File: config.mk
export PLATFORM = ihp-sg13g2
export DESIGN_NAME = fetch_stage
export DESIGN_NICKNAME = d
export VERILOG_FILES = /design/src/rtl/fetch_stage.sv
export SDC_FILE = /design/constraint.sdc
export NUM_CORES = 1
export LEC_CHECK = 0
export BUFFER_PORTS_ARGS = -buffer_cell sg13g2_buf_4
export CORE_UTILIZATION = 50
export CTS_BUF_LIST = sg13g2_buf_16
export DETAILED_ROUTE_END_ITERATION = 8
export HOLD_SLACK_MARGIN = 0.06
export PLACE_DENSITY = 0.71
export REMOVE_ABC_BUFFERS = 1
export SYNTH_ARGS = -nofsm -noshare
export SYNTH_HDL_FRONTEND = slang
export SYNTH_SLANG_ARGS = --single-unit
File: constraint.sdc
create_clock -name clk -period 1.6 [get_ports clk]
set_input_delay 0.08 -clock clk [delete_from_list [all_inputs] [get_ports clk]]
set_output_delay 0.08 -clock clk [all_outputs]
set_load 0.02 [all_outputs]
File: src/rtl/fetch_stage.sv
// Instruction fetch stage. It issues word-aligned requests to instruction
// memory under a credit limit, tracks in-order responses, buffers the
// returned instructions for decode, and squashes stale traffic on a redirect.
module fetch_stage #(
  parameter logic [31:0] RESET_PC = 32'h0000_0000,
  parameter int unsigned MAX_OUT  = 2
) (
  input  logic        clk,
  input  logic        rst,
  output logic        imem_req,
  output logic [31:0] imem_addr,
  input  logic        imem_ready,
  input  logic        imem_rvalid,
  input  logic [31:0] imem_rdata,
  input  logic        redirect_valid,
  input  logic [31:0] redirect_pc,
  output logic        id_valid,
  input  logic        id_ready,
  output logic [31:0] id_instr,
  output logic [31:0] id_pc
);

  localparam int CW = $clog2(MAX_OUT + 1);
  localparam int PW = (MAX_OUT > 1) ? $clog2(MAX_OUT) : 1;

  // Control state
  logic [31:0]   fetch_pc_q, fetch_pc_d;
  logic [PW-1:0] pcq_wr_q, pcq_wr_d, pcq_rd_q, pcq_rd_d;
  logic [CW-1:0] pcq_cnt_q, pcq_cnt_d;
  logic [CW-1:0] drop_q, drop_d;
  logic [PW-1:0] fifo_wr_q, fifo_wr_d, fifo_rd_q, fifo_rd_d;
  logic [CW-1:0] fifo_cnt_q, fifo_cnt_d;

  // Data storage (no reset; validity is tracked by the counters above)
  logic [31:0] pcq_mem_q    [MAX_OUT];
  logic [31:0] fifo_pc_q    [MAX_OUT];
  logic [31:0] fifo_instr_q [MAX_OUT];

  logic [CW+1:0] in_flight;
  logic          credit_ok;
  logic          req_fire;
  logic          resp_keep;
  logic          resp_drop;
  logic          id_fire;
  logic [CW-1:0] redir_drop_sum;
  logic          unused_redir_lsb;

  // Circular pointer advance that wraps at MAX_OUT entries
  function automatic logic [PW-1:0] ptr_inc(input logic [PW-1:0] p);
    if (p == PW'(MAX_OUT - 1)) return '0;
    return p + PW'(1);
  endfunction

  // Low redirect bits are forced to zero, so they are intentionally ignored
  assign unused_redir_lsb = ^redirect_pc[1:0];

  // Dropped-pending responses still occupy memory-side slots, so they count as credit
  assign in_flight = (CW+2)'(pcq_cnt_q) + (CW+2)'(drop_q) + (CW+2)'(fifo_cnt_q);
  assign credit_ok = in_flight < (CW+2)'(MAX_OUT);

  assign imem_req  = !rst && !redirect_valid && credit_ok;
  assign imem_addr = fetch_pc_q;
  assign id_valid  = !rst && !redirect_valid && (fifo_cnt_q != '0);
  assign id_instr  = fifo_instr_q[fifo_rd_q];
  assign id_pc     = fifo_pc_q[fifo_rd_q];

  assign req_fire  = imem_req && imem_ready;
  assign resp_keep = imem_rvalid && (drop_q == '0) && !redirect_valid;
  assign resp_drop = imem_rvalid && (drop_q != '0) && !redirect_valid;
  assign id_fire   = id_valid && id_ready;

  // A response in the redirect cycle is itself squashed, so it is not added to the drop count
  assign redir_drop_sum = drop_q + pcq_cnt_q;

  // Next-state for fetch PC, PC queue, drop counter and instruction FIFO
  always_comb begin
    fetch_pc_d = fetch_pc_q;
    pcq_wr_d   = pcq_wr_q;
    pcq_rd_d   = pcq_rd_q;
    pcq_cnt_d  = pcq_cnt_q;
    drop_d     = drop_q;
    fifo_wr_d  = fifo_wr_q;
    fifo_rd_d  = fifo_rd_q;
    fifo_cnt_d = fifo_cnt_q;
    if (redirect_valid) begin
      fetch_pc_d = {redirect_pc[31:2], 2'b00};
      pcq_wr_d   = '0;
      pcq_rd_d   = '0;
      pcq_cnt_d  = '0;
      fifo_wr_d  = '0;
      fifo_rd_d  = '0;
      fifo_cnt_d = '0;
      if (imem_rvalid && (redir_drop_sum != '0)) drop_d = redir_drop_sum - CW'(1);
      else                                       drop_d = redir_drop_sum;
    end else begin
      if (req_fire) begin
        fetch_pc_d = fetch_pc_q + 32'd4;
        pcq_wr_d   = ptr_inc(pcq_wr_q);
      end
      if (resp_keep) begin
        pcq_rd_d  = ptr_inc(pcq_rd_q);
        fifo_wr_d = ptr_inc(fifo_wr_q);
      end
      if (resp_drop) drop_d = drop_q - CW'(1);
      if (id_fire) fifo_rd_d = ptr_inc(fifo_rd_q);
      pcq_cnt_d  = pcq_cnt_q + CW'(req_fire) - CW'(resp_keep);
      fifo_cnt_d = fifo_cnt_q + CW'(resp_keep) - CW'(id_fire);
    end
  end

  // Control registers, cleared immediately on reset
  always_ff @(posedge clk or posedge rst) begin
    if (rst) begin
      fetch_pc_q <= RESET_PC;
      pcq_wr_q   <= '0;
      pcq_rd_q   <= '0;
      pcq_cnt_q  <= '0;
      drop_q     <= '0;
      fifo_wr_q  <= '0;
      fifo_rd_q  <= '0;
      fifo_cnt_q <= '0;
    end else begin
      fetch_pc_q <= fetch_pc_d;
      pcq_wr_q   <= pcq_wr_d;
      pcq_rd_q   <= pcq_rd_d;
      pcq_cnt_q  <= pcq_cnt_d;
      drop_q     <= drop_d;
      fifo_wr_q  <= fifo_wr_d;
      fifo_rd_q  <= fifo_rd_d;
      fifo_cnt_q <= fifo_cnt_d;
    end
  end

  // Storage writes: record issued PCs and capture kept responses with their PC
  always_ff @(posedge clk) begin
    if (req_fire) pcq_mem_q[pcq_wr_q] <= fetch_pc_q;
    if (resp_keep) begin
      fifo_pc_q[fifo_wr_q]    <= pcq_mem_q[pcq_rd_q];
      fifo_instr_q[fifo_wr_q] <= imem_rdata;
    end
  end

endmodule

==> flow_metrics.tcl, run 1 <==
set metrics [dict create \
    clk-insertion-delay-late_ps 250 \
    tightestPinTransition_ps 313 \
    fanout_violations 0 \
    drcViolationCount 0 \
    timing_max_transition_violations_final 0 \
    synth_cell_type_count 36 \
    placed_cells_incl_taps 1300 \
    drt_iter0_drc 301 \
    largest_net_degree_at_the_start_of_global_routing 9 \
    initial_utilization_pct 51.0 \
    timing_hold_violations_final 0 \
    ys_ff_latch 224 \
    postSynthAreaPerCell_sq_um 20.6 \
    numCtsBuffers 33 \
    rsz0062_at_grt "yes" \
    overflow 0 \
    io-pin-count 168 \
    maxClockFrequency_mhz 667 \
    share_of_synthesized_area_occupied_by_flip_flops_and_latches_pct 57.1 \
    finClkSkew_ps 4.89 \
    gp_routability_congestion 0.522 \
    grt_pass1_wl_mm 56.1 \
    ctsRootBufferMaster "sg13g2_buf_16" \
    worst_setup_path_start_kind "input port" \
    dp.final_hpwl_mm 27.5 \
    htree_levels 2 \
    final-instance-count-excl-fill 1396 \
    final_area_sq_mm 0.0254 \
    detailed_router_iteration_count_before_antenna_repair 4 \
    syn_inst 933 \
    yosysWarningCount 1 \
    coreArea_sq_mm 0.0377 \
    placement.cell_area_sq_mm 0.0229 \
    finalSetupViolCount 0 \
    cts_resized 0 \
    worstPathMaxFanout 8 \
    area_growth_syn_to_layout_pct 32.2 \
    antenna_found_initial 0 \
    crit_path_end_kind "flip-flop" \
    chipWidth_um 231 \
    post-route-util_pct 67.5 \
    layout.cells.most_common "sg13g2_dfrbpq_1" \
    placement.io_buffers 161 \
    floorplan.tapcells 0 \
    run_status "finished, final reports clean" \
    grt_util_all_layers_pct 8.82 \
    max_cap_viol_count 0 \
    worst_slew_margin_rel_pct 87.5 \
    cts.clk_slew.worst_paths_ps 20 \
    layout_common_cells "sg13g2_dfrbpq_1, sg13g2_mux2_1, sg13g2_tiehi, sg13g2_buf_4, sg13g2_a21oi_1" \
    fp.dieH_um 231 \
    layout_worst_path_cycle_share_pct 93.7 \
    first_global_vias 8204 \
    worst_hold_path_type "input port to flip-flop" \
    post_route_cells_drive_above_1_share_pct 15.9 \
    cts_tree "done" \
    pwr_density_cell_mw_per_mm2 850 \
    clockBufferDepth 3 \
    viasPerCell 5.48 \
    std_cell_rows 51 \
    area_enclosed_by_the_die_boundary_sq_mm 0.0534 \
    clkSinkCount 224 \
    path_type_of_the_worst_setup_path "input port to flip-flop" \
    power.leakage_nw 966 \
    number_of_vias_after_detailed_routing 7654 \
    final.min_clock_period_ps 1500 \
    post_layout_net_count 1468 \
    synthesis.area_sq_mm 0.0192 \
    max-vdd-ir-drop_uv 11000 \
    cp.required_ps 1720 \
    cp.arrival_ps 1620 \
    drt-total-wl_mm 35.9 \
    antenna_diode_count 0 \
    antenna_violating_nets_post_route 0 \
    post_drt_wl_per_cell_um 25.7 \
]
==> power by group <==
part / switching (mW) / internal, mW / total, mW
clock: 1.55 / 3.00 / 4.55
combinational: 2.46 / 2.96 / 5.42
sequential: 0.819 / 10.8 / 11.6
==> final timing paths <==
check                                 start               end  slack, ps  cells after the start
max reg2reg                    pcq_cnt_q[1]      imem_addr[3]        170                      7
min reg2reg                fifo_pc_q[0][27]  fifo_pc_q[0][27]        300                      2
max in group asynchronous               rst     imem_addr[13]       1080                      3
min                         redirect_pc[24]     imem_addr[24]         80                      3
max                             imem_rvalid  fifo_pc_q[0][19]        100                      9
min in group asynchronous               rst     imem_addr[19]        210                      2
==> area by class of cell <==
class,instances,area (sq um)
Clock buffer,33,1500
Fill cell,1716,12200
Inverter,13,70.8
Multi-Input combinational cell,611,7360
Sequential cell,224,11000
Tie cell,188,1360
Timing Repair Buffer,327,4150
==> synthesized netlist by cell type (all sizes together) <==
master / n / area [sq um]
a21o: 1 / 12.7
a21oi: 100 / 913
a221oi: 1 / 14.5
a22oi: 15 / 163
and2: 5 / 45.4
and3: 5 / 63.5
and4: 6 / 87.1
buf: 83 / 804
dfrbpq: 224 / 11000
inv: 13 / 70.8
mux2: 192 / 3480
nand2: 42 / 312
nand2b: 6 / 54.4
nand3: 24 / 218
nand3b: 2 / 25.4
nand4: 11 / 120
nor2: 85 / 621
nor2b: 41 / 376
nor3: 9 / 96.2
nor4: 13 / 152
o21ai: 24 / 218
or2: 5 / 45.4
or3: 3 / 38.1
tiehi: 1 / 7.26
tielo: 1 / 7.26
xnor2: 17 / 247
xor2: 4 / 58.1
==> kinds of logic (layout without fill, tap and decap cells) <==
kind of cell	Yosys count	after routing	synth area share, %
AND/OR/NAND/NOR	257	257	11.7
other	2	188	0.0755
AO/OA/AOI/OAI	141	141	6.87
multiplexers	192	192	18.1
buffers and inverters	96	373	4.55
XOR/XNOR	21	21	1.59
flip-flops	224	224	57.1
==> critical path: stages <==
cell,delay [ps]
sg13g2_dlygate4sd3_1,350
sg13g2_buf_4,90
sg13g2_nand2b_1,150
sg13g2_nor4_1,240
sg13g2_buf_4,220
sg13g2_buf_1,170
sg13g2_buf_1,190
sg13g2_nor2_1,70
sg13g2_a21oi_1,60
==> routing by layer <==
layer | vias to the layer above | part of all wire [%] | track usage, % | routed length (um)
Metal3 | 98 | 45 | 14.4 | 16300
Metal2 | 3399 | 52 | 21.6 | 18800
Metal4 | 2 | 2.0 | 0 | 734
Metal1 | 4155 | - | - | -
Metal5 | - | 0.042 | 0 | 15
==> stage by stage <==
| stage | worst slack, ps | setup TNS (ps) | hold slack (ps) | power, mW |
|---|---|---|---|---|
| CTS | 96.0 | 0 | 63.0 | 21.7 |
| global placement | 139 | 0 | 250 | 16.9 |
| global route | -12.1 | -15.2 | 69.1 | 22.6 |
| detailed placement | 133 | 0 | 250 | 17.0 |
| floorplan | -3670 | -462280 | 136 | 15.1 |
| finish | 100 | 0 | 82.1 | 21.6 |
==> sequential cells by signal, indices dropped and copies added (netlist names) <==
| name | flops |
|---|---|
| pcq_rd_q | 1 |
| pcq_cnt_q | 2 |
| fifo_pc_q | 60 |
| fifo_rd_q | 1 |
| fifo_cnt_q | 2 |
| pcq_mem_q | 60 |
| pcq_wr_q | 1 |
| drop_q | 2 |
| fifo_instr_q | 64 |
| imem_addr | 30 |
| fifo_wr_q | 1 |
==> timing repair <==
action                     4_1_cts  5_1_grt
hold buffers                    59        0
setup endpoints to repair        0        9
setup buffers                    0        4
hold endpoints to repair        92        0
Note: power is estimated with default switching activity, not from simulation.
==> inputs of run 2 (changes only) <==
==> config.mk (replaced) <==
export PLATFORM = ihp-sg13g2
export DESIGN_NAME = fetch_stage
export DESIGN_NICKNAME = d
export VERILOG_FILES = /design/src/rtl/fetch_stage.sv
export SDC_FILE = /design/constraint.sdc
export NUM_CORES = 1
export LEC_CHECK = 0
export BUFFER_PORTS_ARGS = -buffer_cell sg13g2_buf_2
export CORE_UTILIZATION = 50
export CTS_BUF_LIST = sg13g2_buf_16
export DETAILED_ROUTE_END_ITERATION = 8
export HOLD_SLACK_MARGIN = 0.06
export PLACE_DENSITY = 0.71
export SYNTH_ARGS = -nofsm -noshare
export SYNTH_HDL_FRONTEND = slang
export SYNTH_SLANG_ARGS = --single-unit
==> constraint.sdc (replaced) <==
create_clock -name clk -period 1.7 [get_ports clk]
set_input_delay 0.085 -clock clk [delete_from_list [all_inputs] [get_ports clk]]
set_output_delay 0.085 -clock clk [all_outputs]
set_load 0.02 [all_outputs]
==> flow_metrics.tcl, run 2 (same netlist as run 1, synthesis figures left out) <==
set metrics [dict create \
    run_status "finished, final reports clean" \
    power.switching_mw 4.58 \
    grt_util_all_layers_pct 8.76 \
    coreArea_sq_mm 0.0377 \
    worstPathMaxFanout 8 \
    post_drt_wl_per_cell_um 25.9 \
    finalSetupViolCount 0 \
    antenna_found_initial 0 \
    max-vdd-ir-drop_uv 10900 \
    drt-total-wl_mm 36.0 \
    antenna_violating_nets_post_route 0 \
    drt_iter0_drc 387 \
    area_enclosed_by_the_die_boundary_sq_mm 0.0534 \
    timing.critical_path.cells "dlygate4sd3_1 -> buf_2 -> nor2_1 -> nand2_1 -> nor3_2 -> buf_1 -> buf_1 -> nand2_1 -> a221oi_1" \
    floorplan.tapcells 0 \
    placement.cell_area_sq_mm 0.0220 \
    worst_hold_path_type "input port to flip-flop" \
    multi_input_comb_area_sq_mm 0.00736 \
    filler_cell_count 1762 \
    cts.clk_slew.worst_paths_ps 30 \
    numCtsBuffers 33 \
    final.min_clock_period_ps 1520 \
    route.metal3.wl_mm 16.1 \
    largest_register "fifo_instr_q" \
    ctsRootBufferMaster "sg13g2_buf_16" \
    worst_slew_margin_rel_pct 86.4 \
    timing.critical_path.slowest_stage_cell "sg13g2_dlygate4sd3_1" \
    io-pin-count 168 \
    rsz0062_at_grt "no" \
    worst_setup_path_start_kind "input port" \
    pwr_density_cell_mw_per_mm2 815 \
    largest_registers "fifo_instr_q: 64 flops, fifo_pc_q: 60 flops, pcq_mem_q: 60 flops" \
    placement.io_buffers 161 \
    clockBufferDepth 3 \
    area.sequential_sq_mm 0.0110 \
    routed-wl-metal4_um 432 \
    post_route_cells_drive_above_1_share_pct 15.5 \
    routedLengthmetal2_mm 19.5 \
    cts_tree "done" \
    cp.arrival_ps 1620 \
    worstSetupStartpoint "redirect_valid" \
    detailed_router_iteration_count_before_antenna_repair 4 \
    timing_max_transition_violations_final 0 \
    area_growth_syn_to_layout_pct 27.3 \
    clk-insertion-delay-late_ps 250 \
    p_int_mw 15.4 \
    sequential_fraction_of_design_power_pct 55.1 \
    critPathMaxStageDelay_ps 360 \
    layout.cells.most_common "sg13g2_dfrbpq_1" \
    cpLargestDelayFamily "buffers and inverters" \
    grt_pass1_wl_mm 56.1 \
    gp_routability_congestion 0.546 \
    crit_path_end_kind "flip-flop" \
    p_comb_share_pct 23.4 \
    post_layout_net_count 1462 \
    net_sw_share_pct 23.0 \
    place_worst_setup_slack_ps 134 \
    postCtsSetupRepairBufs 0 \
    number_of_vias_after_detailed_routing 7586 \
    overflow 0 \
    path_type_of_the_worst_setup_path "input port to flip-flop" \
    cp.required_ps 1800 \
    clockPowerShare_pct 21.5 \
    layout_worst_path_cycle_share_pct 89.4 \
    viasPerCell 5.46 \
    timing_hold_violations_final 0 \
    drcViolationCount 0 \
    clkSinkCount 224 \
    reg2reg_setup_slack_ps 240 \
    fanout_violations 0 \
    first_global_vias 8176 \
    std_cell_rows 51 \
    max_cap_viol_count 0 \
    worst_hold_startpoint "redirect_pc[27]" \
    finClkSkew_ps 4.59 \
    fp.dieH_um 231 \
    power.leakage_nw 1000 \
    final.setup.worst_slack_ps 181 \
    final_area_sq_mm 0.0245 \
    maxClockFrequency_mhz 658 \
    tightestPinTransition_ps 341 \
    largest_net_degree_at_the_start_of_global_routing 9 \
    antenna_diode_count 0 \
    layout_common_cells "sg13g2_dfrbpq_1, sg13g2_mux2_1, sg13g2_tiehi, sg13g2_buf_2, sg13g2_a21oi_1" \
    initial_utilization_pct 51.0 \
    rr_startpoint "imem_addr[3]" \
    htree_levels 2 \
    chipWidth_um 231 \
    setup-tns-final_ps 0 \
    largest_reg_flops 64 \
    dp.final_hpwl_mm 27.0 \
    worst-path-buf-inv 4 \
]
[run 2: layout make-up]
cell class | count | area share, %
repair buffers | 321 | 13.1
flip-flops and latches | 224 | 44.8
tie cells | 188 | 5.57
multi-input cells | 611 | 30.1
clock buffers | 33 | 6.12
inverters | 13 | 0.289
[run 2: worst reg2reg max path, stage by stage (launching register included)]
cell and delay [ps]:
sg13g2_dfrbpq_1 280, sg13g2_and4_1 260, sg13g2_nand3_1 170, sg13g2_or2_1 210
sg13g2_nor4_1 230, sg13g2_mux2_1 210
[run 2: path summary, 6_finish.rpt]
| path | depth (start not counted) | end |
|---|---|---|
| worst max-delay path | 9 | imem_addr[3] |
| worst min-delay path | 3 | imem_addr[27] |
| worst max register to register | 5 | imem_addr[25] |
| worst min register to register | 2 | fifo_pc_q[1][16] |
| max in group asynchronous | 4 | imem_addr[14] |
| min in group asynchronous | 3 | imem_addr[2] |
[run 2: power groups by stage]
stage | registers (mW) | logic [mW] | clock network, mW
4_1_cts | 11.0 | 4.73 | 4.35
3_5_place_dp | 11.1 | 4.60 | 0
5_1_grt | 11.2 | 5.17 | 4.54
3_3_place_gp | 11.0 | 4.50 | 0
6_report | 11.0 | 4.67 | 4.30
2_1_floorplan | 10.8 | 3.31 | 0
[run 2: what timing repair did]
item | 4_1_cts | 5_1_grt
resized for setup | 0 | 3
hold buffers | 59 | 0
endpoints found under the setup margin | 0 | 9
hold endpoints to repair | 92 | 0
[run 2: through the flow]
stage | power [mW] | cells | util, % | hold WS, ps
after floorplan | 14.1 | 1119 | - | 157
after global placement | 15.5 | 1297 | 58.4 | 244
after detailed placement | 15.6 | 1298 | 58.4 | 245
after CTS | 20.1 | 1390 | 65.0 | 60.6
after global routing | 20.9 | 1390 | 65.0 | 63.3
final | 20.0 | 1390 | 65.0 | 86.9
[run 2: routing by layer]
layer / vias up / GRT usage (%) / part of all wire [%]
Metal2: 3343 / 21.8 / 54
Metal4: 2 / 0.0162 / 1.2
Metal5: - / 0 / 0.017
Metal1: 4148 / - / -
Metal3: 93 / 14.0 / 45
==> inputs of run 3 (changes only) <==
--- a/config.mk
+++ b/config.mk
@@ -11,6 +11,7 @@
 export DETAILED_ROUTE_END_ITERATION = 8
 export HOLD_SLACK_MARGIN = 0.06
 export PLACE_DENSITY = 0.71
+export REMOVE_ABC_BUFFERS = 1
 export SYNTH_ARGS = -nofsm -noshare
 export SYNTH_HDL_FRONTEND = slang
 export SYNTH_SLANG_ARGS = --single-unit
==> flow_metrics.tcl, run 3 (same netlist as run 1, synthesis figures left out) <==
set metrics [dict create \
    grt_util_all_layers_pct 8.89 \
    antenna_found_initial 0 \
    layout_worst_path_cycle_share_pct 92.4 \
    power.switching_mw 4.54 \
    post_route_cells_drive_above_1_share_pct 15.7 \
    crit_path_end_kind "flip-flop" \
    io-pin-count 168 \
    worst_hold_path_type "input port to flip-flop" \
    gp_routability_congestion 0.523 \
    initial_utilization_pct 51.0 \
    layout_common_cells "sg13g2_dfrbpq_1, sg13g2_mux2_1, sg13g2_tiehi, sg13g2_buf_2, sg13g2_a21oi_1" \
    grt_pass1_wl_mm 56.4 \
    power.leakage_nw 1000 \
    whs_path_depth 3 \
    post_drt_wl_per_cell_um 26.0 \
    sequential_fraction_of_design_power_pct 55.1 \
    timing_hold_violations_final 0 \
    drt-total-wl_mm 36.2 \
    final-instance-count-excl-fill 1393 \
    rr_startpoint "drop_q[0]" \
    final.min_clock_period_ps 1570 \
    post_layout_net_count 1465 \
    worst-path-buf-inv 4 \
    max-vdd-ir-drop_uv 16000 \
    layout.cells.most_common "sg13g2_dfrbpq_1" \
    overflow 0 \
    cts_tree "done" \
    detailed_router_iteration_count_before_antenna_repair 4 \
    cpLargestDelayFamily "buffers and inverters" \
    coreArea_sq_mm 0.0377 \
    numCtsBuffers 33 \
    cts.clk_slew.worst_paths_ps 20 \
    floorplan.tapcells 0 \
    largest_register "fifo_instr_q" \
    net_sw_share_pct 22.8 \
    placement.cell_area_sq_mm 0.0221 \
    final.setup.worst_slack_ps 129 \
    dr.max_layer_used "Metal4" \
    multi_input_comb_area_sq_mm 0.00737 \
    chipWidth_um 231 \
    timing.critical_path.cells "dlygate4sd3_1 -> buf_2 -> nand2b_1 -> nor4_1 -> buf_1 -> buf_1 -> mux2_1" \
    p_int_mw 15.4 \
    timing.critical_path.slowest_stage_cell "sg13g2_dlygate4sd3_1" \
    crit_cells 7 \
    drt_iter0_drc 336 \
    ctsRootBufferMaster "sg13g2_buf_16" \
    rsz0062_at_grt "no" \
    place_worst_setup_slack_ps 78.6 \
    reg2regPathDepth 5 \
    p_comb_share_pct 23.4 \
    timing.critical_path.mode_cell "sg13g2_buf_1" \
    number_of_vias_after_detailed_routing 7579 \
    drcViolationCount 0 \
    worst_hold_startpoint "redirect_pc[6]" \
    largest_net_degree_at_the_start_of_global_routing 9 \
    clkSinkCount 224 \
    std_cell_rows 51 \
    maxClockFrequency_mhz 636 \
    fp.dieH_um 231 \
    tightestPinTransition_ps 337 \
    run_status "finished, final reports clean" \
    critPathMaxStageDelay_ps 360 \
    finClkSkew_ps 4.42 \
    pwr_density_cell_mw_per_mm2 811 \
    htree_levels 2 \
    area.sequential_sq_mm 0.0110 \
    routed-wl-metal4_um 578 \
    timing_max_transition_violations_final 0 \
    path_type_of_the_worst_setup_path "input port to flip-flop" \
    filler_cell_count 1752 \
    route.metal3.wl_mm 16.1 \
    finalSetupViolCount 0 \
    cp.arrival_ps 1700 \
    antenna_diode_count 0 \
    antenna_violating_nets_post_route 0 \
    placed_cells_incl_taps 1299 \
    viasPerCell 5.44 \
    first_global_vias 8286 \
    worstSetupStartpoint "imem_rvalid" \
    largest_reg_flops 64 \
    max_cap_viol_count 0 \
    dp.final_hpwl_mm 27.3 \
    totalPowerFinal_mw 19.9 \
    worstPathMaxFanout 8 \
    largest_registers "fifo_instr_q: 64 flops, fifo_pc_q: 60 flops, pcq_mem_q: 60 flops" \
    placement.io_buffers 161 \
    area_growth_syn_to_layout_pct 27.8 \
    worst_setup_path_start_kind "input port" \
    clockBufferDepth 3 \
    fanout_violations 0 \
    clockPowerShare_pct 21.5 \
    routedLengthmetal2_mm 19.6 \
    area_enclosed_by_the_die_boundary_sq_mm 0.0534 \
    cp.required_ps 1820 \
    clk-insertion-delay-late_ps 240 \
    final_area_sq_mm 0.0246 \
    worst_slew_margin_rel_pct 86.6 \
]
run 3: metal layers:
layer   vias up  global-route usage [%]
Metal1     4156                       -
Metal3       60                    14.0
Metal4        0                       0
Metal2     3363                    22.4
Metal5        -                       0
run 3: layout make-up:
type	instances	share of cell area (%)
sequential	224	44.7
multi-input combinational	611	30.0
timing repair buffer	324	13.4
clock buffer	33	6.09
tie	188	5.55
inverter	13	0.288
run 3: worst paths after layout:
kind,end,slack [ps]
max,fifo_instr_q[0][8],130
min,imem_addr[6],90
max reg2reg,fifo_instr_q[0][8],160
min reg2reg,fifo_pc_q[1][25],300
max in group asynchronous,imem_addr[13],650
min in group asynchronous,fifo_wr_q,470
run 3: power by group through the flow:
stage                     logic (mW)  registers [mW]  clock network, mW
after CTS                       4.68            11.0               4.34
after floorplan                 3.26            10.9                  0
after global routing            5.13            11.2               4.55
final                           4.65            11.0               4.29
after global placement          4.48            11.0                  0
after detailed placement        4.55            11.0                  0
run 3: timing repair:
item / 4_1_cts / 5_1_grt
hold endpoints to repair: 92 / 0
setup buffers: 0 / 2
resized for setup: 0 / 1
setup endpoints to repair: 0 / 25
hold buffers: 59 / 0
run 3: tightest hold or removal path, stage by stage:
cell and delay, ps:
sg13g2_buf_2 60, sg13g2_a22oi_1 80, sg13g2_o21ai_1 50
run 3: stage by stage:
step	utilization (%)	hold WS [ps]	setup TNS, ps
final	65.2	94.1	0
after global routing	65.2	77.2	0
after global placement	58.6	255	0
after CTS	65.1	68.3	0
after detailed placement	58.6	256	0
after floorplan	-	141	-443880
